File: config.mk
export PLATFORM = ihp-sg13g2
export DESIGN_NAME = thirty_two_bit_adder
export DESIGN_NICKNAME = d
export VERILOG_FILES = /design/src/rtl/adder_pkg.sv /design/src/rtl/cla4_block.sv /design/src/rtl/thirty_two_bit_adder.sv
export SDC_FILE = /design/constraint.sdc
export NUM_CORES = 1
export LEC_CHECK = 0
export ABC_CLOCK_PERIOD_IN_PS = 6450
export BUFFER_PORTS_ARGS = -buffer_cell sg13g2_buf_2
export CORE_ASPECT_RATIO = 0.6
export CORE_UTILIZATION = 54
export DETAILED_ROUTE_END_ITERATION = 8
export GPL_ROUTABILITY_DRIVEN = 1
export PLACE_DENSITY_LB_ADDON = 0.12
export SLEW_MARGIN = 0
export SYNTH_ARGS = -nofsm -noshare
export SYNTH_HDL_FRONTEND = slang
export SYNTH_HIERARCHICAL = 1
export SYNTH_SLANG_ARGS = --single-unit
File: constraint.sdc
create_clock -name clk -period 6.45 [get_ports clk]
set_input_delay 1.29 -clock clk [delete_from_list [all_inputs] [get_ports clk]]
set_output_delay 1.29 -clock clk [all_outputs]
set_load 0.005 [all_outputs]
File: src/rtl/adder_pkg.sv
// Shared constants for the registered 32-bit carry-lookahead adder.
// Operand width and lookahead group size are kept here so the top and its sub-block agree.
package adder_pkg;

   localparam int ADDER_WIDTH = 32;
   localparam int CLA_GROUP   = 4;

   // Number of lookahead groups needed to cover a given operand width.
   function automatic int numGroups(input int width);
      return width / CLA_GROUP;
   endfunction

endpackage

File: src/rtl/cla4_block.sv
// 4-bit carry-lookahead group: full internal lookahead, plus group propagate/generate terms.
// Carries c1..c4 are flattened sum-of-products so no carry ripples inside the group.
module cla4_block
   import adder_pkg::*;
(
   input  logic [CLA_GROUP-1:0] a,
   input  logic [CLA_GROUP-1:0] b,
   input  logic                 ci,
   output logic [CLA_GROUP-1:0] s,
   output logic                 co,
   output logic                 P,
   output logic                 G
);

   logic [CLA_GROUP-1:0] w_p;
   logic [CLA_GROUP-1:0] w_g;
   logic                 w_c1;
   logic                 w_c2;
   logic                 w_c3;
   logic                 w_c4;

   assign w_p = a ^ b;
   assign w_g = a & b;

   assign w_c1 = w_g[0]
               | (w_p[0] & ci);
   assign w_c2 = w_g[1]
               | (w_p[1] & w_g[0])
               | (w_p[1] & w_p[0] & ci);
   assign w_c3 = w_g[2]
               | (w_p[2] & w_g[1])
               | (w_p[2] & w_p[1] & w_g[0])
               | (w_p[2] & w_p[1] & w_p[0] & ci);
   assign w_c4 = w_g[3]
               | (w_p[3] & w_g[2])
               | (w_p[3] & w_p[2] & w_g[1])
               | (w_p[3] & w_p[2] & w_p[1] & w_g[0])
               | (w_p[3] & w_p[2] & w_p[1] & w_p[0] & ci);

   assign s  = w_p ^ {w_c3, w_c2, w_c1, ci};
   assign co = w_c4;

   // Group terms are independent of ci so a higher lookahead level could consume them.
   assign P = &w_p;
   assign G = w_g[3]
            | (w_p[3] & w_g[2])
            | (w_p[3] & w_p[2] & w_g[1])
            | (w_p[3] & w_p[2] & w_p[1] & w_g[0]);

endmodule

File: src/rtl/thirty_two_bit_adder.sv
// Registered unsigned adder: {Cout,S} <= A + B + Cin with one cycle of latency.
// Eight 4-bit lookahead groups ripple their carries; synchronous reset clears the result.
module thirty_two_bit_adder
   import adder_pkg::*;
#(
   parameter int WIDTH = ADDER_WIDTH
)
(
   input  logic             clk,
   input  logic             rst,
   input  logic [WIDTH-1:0] A,
   input  logic [WIDTH-1:0] B,
   input  logic             Cin,
   output logic [WIDTH-1:0] S,
   output logic             Cout
);

   localparam int NUM_GROUPS = numGroups(WIDTH);

   logic [NUM_GROUPS:0]   w_carry;
   logic [WIDTH-1:0]      w_sum;
   logic [NUM_GROUPS-1:0] w_grpP;
   logic [NUM_GROUPS-1:0] w_grpG;
   logic                  w_unusedGrpPg;
   logic [WIDTH-1:0]      r_sum;
   logic                  r_cout;

   assign w_carry[0] = Cin;

   for (genvar gi = 0; gi < NUM_GROUPS; gi++) begin : g_cla
      cla4_block u_cla4 (
         .a  (A[gi*CLA_GROUP +: CLA_GROUP]),
         .b  (B[gi*CLA_GROUP +: CLA_GROUP]),
         .ci (w_carry[gi]),
         .s  (w_sum[gi*CLA_GROUP +: CLA_GROUP]),
         .co (w_carry[gi+1]),
         .P  (w_grpP[gi]),
         .G  (w_grpG[gi])
      );
   end

   // Groups are chained through their carry-out, so the group P/G terms are not needed here.
   assign w_unusedGrpPg = ^{w_grpP, w_grpG};

   always_ff @(posedge clk) begin
      if (rst) begin
         r_sum  <= '0;
         r_cout <= 1'b0;
      end else begin
         r_sum  <= w_sum;
         r_cout <= w_carry[NUM_GROUPS];
      end
   end

   assign S    = r_sum;
   assign Cout = r_cout;

endmodule

### Word-level counts from Yosys, hierarchy flattened

Cells that the tools add are included.

* bits in registers: 33
* input bits: 67
* output and inout port bits: 33
* logic and storage cells: 234

* bitwise gates (word level): 232

Operator list (number)
* $and 1x1->1: 128
* $or 1x1->1: 80
* $xor 4x4->4: 16
* $and 4x4->4: 8

### Logic depth before layout (Yosys ltp)

* depth after elaboration: 21
* gate-level depth with buffers: 27
* gate-level depth less buffers: 27

### Modules after synthesis

The synthesis kept the hierarchy.

By module, submodules not included
* cla4_block: instances 8, cells each 39, area an instance 391.8 µm²
* thirty_two_bit_adder: instances 1, cells each 71, area an instance 2213.6 µm²

### Least setup slack after synthesis

Ideal clock, no wire load.

* path type: input-to-reg
* start point: in A[3]
* end point: reg r_sum[31], in the netlist S[31]
* setup time: 0.120 ns
* arrival: 4.880 ns
* slack: 1.450 ns
* stages: 27
* path through: xnor2_1 > inv_1 > nand3_1 > o21ai_1 > a21o_1 > o21ai_1 > o21ai_1 > a21o_1 > o21ai_1 > o21ai_1 > a21o_1 > o21ai_1 > o21ai_1 > a21o_1 > o21ai_1 > o21ai_1 > a21o_1 > o21ai_1 > o21ai_1 > a21o_1 > o21ai_1 > o21ai_1 > o21ai_1 > and2_1 > a221oi_1 > and4_1 > nor2b_1

* word-level cells in the longest chain between the ends: 21
* elaborated cells between the ends (all ways): 28
* those cells by class: bitwise: 28

Ends and longest elaborated chain
* start, declared: RTL line thirty_two_bit_adder.sv:11 `input logic [WIDTH-1:0] A,`
* $xor 4x4->4: RTL line cla4_block.sv:22 `assign w_p = a ^ b;`
* $and 1x1->1, on equally long branches
* $or 1x1->1 (tied with other cells): RTL line cla4_block.sv:35 `| (w_p[3] & w_g[2])`
* $or 1x1->1 (tied with other cells): RTL line cla4_block.sv:36 `| (w_p[3] & w_p[2] & w_g[1])`
* $or 1x1->1 or $and 1x1->1 (tied branches): RTL line cla4_block.sv:37, cla4_block.sv:38
* $or 1x1->1 *: RTL line cla4_block.sv:38 `| (w_p[3] & w_p[2] & w_p[1] & w_p[0] & ci);`
* net w_carry[1]: RTL line thirty_two_bit_adder.sv:20 `logic [NUM_GROUPS:0] w_carry;`
* $and 1x1->1 *: RTL line cla4_block.sv:38
* [... 1 more ...]
* net w_carry[2]: RTL line thirty_two_bit_adder.sv:20
* [... 2 more ...]
* net w_carry[3]: RTL line thirty_two_bit_adder.sv:20
* [... 2 more ...]
* net w_carry[4]: RTL line thirty_two_bit_adder.sv:20
* [... 2 more ...]
* net w_carry[5]: RTL line thirty_two_bit_adder.sv:20
* [... 2 more ...]
* net w_carry[6]: RTL line thirty_two_bit_adder.sv:20
* $and 1x1->1 *: RTL line cla4_block.sv:38
* $or 1x1->1 *: RTL line cla4_block.sv:38
* net w_carry[7]: RTL line thirty_two_bit_adder.sv:20
* $and 1x1->1 *: RTL line cla4_block.sv:33 `| (w_p[2] & w_p[1] & w_p[0] & ci);`
* $or 1x1->1 *: RTL line cla4_block.sv:33
* $xor 4x4->4 *: RTL line cla4_block.sv:40 `assign s = w_p ^ {w_c3, w_c2, w_c1, ci};`
* net w_sum[31]: RTL line thirty_two_bit_adder.sv:21 `logic [WIDTH-1:0] w_sum;`
* end signal, assigned: RTL line thirty_two_bit_adder.sv:50 `r_sum <= w_sum;`
* end, declared: RTL line thirty_two_bit_adder.sv:25 `logic [WIDTH-1:0] r_sum;`

Mark *: on every way through the listed nets, which the timed path passes. The rest lies on a longest branch.
A chain may end at the register's enable or synchronous reset.

### Worst setup path after layout

Same ends and word-level chain as after synthesis.

==> flow_summary.toml <==
[pwr]
leakage_nw = 200
ir_worst_vdd_uv = 1280
power_density_nw_per_um2 = 93.0

[layout]
drive_above_1_share_pct = 27.3
nNetsFinal = 568
areaGrowthSynthToFinish_pct = 22.2
finish.utilization_pct = 69.8
num_antenna_cells = 0

[die]
core_area_um2 = 9030
initial_utilization_pct = 57.1
die_h_um = 111
chipWidth_um = 161
io_pins = 100
rows = 19
die_area_um2 = 17800
taps = 0

[worst_hold_path]
hold_class = "in -> reg"

[sta]
period_needed_ps = 5420
maxSlewHeadroom_pct = 90.0
setup_tns_ps = 0
drv_slew = 0
hold_viol_final = 0
clock.fmax_mhz = 184
drv_fanout = 0
period_share_pct = 84.1
rsz0062_at_grt = "false"
final-setup-viol-count = 0
worst_pin_slew_ps = 249

[critical_path]
arrival_ps = 5520
crit_type = "in -> reg"
cp_data_required_time_ps = 6550
startpoint = "A[3]"
cp-end-kind = "flop"
critPathMaxFanout = 6
endpoint = "S[31]$_SDFF_PP0_"
cp-start-kind = "primary input"

[detailed_routing]
vias_per_cell = 5.68
highest_layer = "Metal4"
wl_metal2_um = 5520
wl_metal3_um = 4720
wl_per_cell_um = 20.8
antenna_left = 0
wl_um = 10500
routed-wl-metal4_um = 266
first_iter_violations = 166
drc = 0
dr.pass1.iters = 4
vias = 2874

[global_route]
grt.overflow.total = 0
grt_pass1_vias = 2946
grt_max_degree = 9
grt_pass1_wl_um = 16900
antenna_found_initial = 0
grt_use_total_pct = 7.97

[place]
place.gp.congestion = 0.521
portBuffers = 99
dpl.hpwl_um = 8920

[run]
cap_viol_max_count = 0

[clock_tree]
cts_sinks = 33
postCtsSetupBuffers = 0
htree_levels = 3
cts-hold-fix-buffers = 0
ctsResizeCount = 0
cts_tree = "done"
clkTransAtPathRegs_ps = 40
cts-root-buf = "buf_4"
clockBufferDepth = 2
cts_made_buffers = 9

[synth]
synthCells = 359
syn_area_per_cell_um2 = 14.4
synth_area_um2 = 5160
synth_warnings = 11

[run_status]
status = "complete, no violations"
[power by group]
part	switching, mW	internal (mW)
clock	0.0500	0.0543
combinational	0.0780	0.0912
sequential	0.00426	0.309
[worst max-delay path, stage by stage]
cell and delay (ps):
buf_2 70, xnor2_1 180, inv_1 110, nand3_1 100, o21ai_1 210, a21o_1 160, o21ai_1 90, o21ai_1 250
a21o_1 170, o21ai_1 90, o21ai_1 250, a21o_1 170, o21ai_1 80, o21ai_1 230, a21o_1 160, o21ai_1 80
o21ai_1 220, a21o_1 160, o21ai_1 80, o21ai_1 250, a21o_1 170, o21ai_1 70, o21ai_1 220, o21ai_1 130
and2_1 100, a221oi_1 140, and4_1 180, nor2b_1 90
[state kept, by name, summed over array words and instances (netlist names)]
register / cells
S: 32
Cout: 1
[how the worst min path moves through the flow]
stage / depth (start not counted) / start / end
floorplan: 2 / rst / Cout$_SDFF_PP0_
global placement: 2 / rst / S[6]$_SDFF_PP0_
detailed placement: 2 / rst / S[1]$_SDFF_PP0_
CTS: 2 / rst / S[6]$_SDFF_PP0_
global route: 2 / rst / S[1]$_SDFF_PP0_
finish: 2 / rst / S[1]$_SDFF_PP0_
[layout by cell type, fill, tap and decap left out]
cell,count
buf_4,9
buf_1,4
nor2b_2,30
or2_1,8
xor2_1,16
dfrbpq_1,33
nor3_1,16
a221oi_1,8
nand4_1,24
xnor2_1,40
nor2b_1,11
a22oi_1,16
and4_1,8
o21ai_1,48
nand2_1,24
a21o_1,8
inv_1,31
buf_2,99
tiehi,33
nor2_1,16
nand3_1,8
and2_1,16
[layer usage]
metal / track usage, % / vias to the layer above
Metal5: 0 / -
Metal4: 0 / 0
Metal3: 13.1 / 69
Metal2: 19.5 / 1267
Metal1: - / 1538
[final cells by class]
type | count | area, um2
Sequential cell | 33 | 1620
Timing Repair Buffer | 103 | 927
Clock inverter | 7 | 38.1
Fill cell | 485 | 2730
Multi-Input combinational cell | 297 | 3220
Inverter | 24 | 131
Clock buffer | 9 | 131
Tie cell | 33 | 240
[through the flow]
stage                     setup WS, ps  instance area, um2  power, mW  hold slack (ps)  std cells
after floorplan                   1510                5390      0.427             1410        391
after CTS                         1050                6310      0.591             1260        506
after global placement            1060                6140      0.480             1500        490
after detailed placement           820                6140      0.485             1500        490
final                             1030                6310      0.587             1270        506
after global routing               590                6310      0.618             1260        506
(Power assumes the default switching activity.)
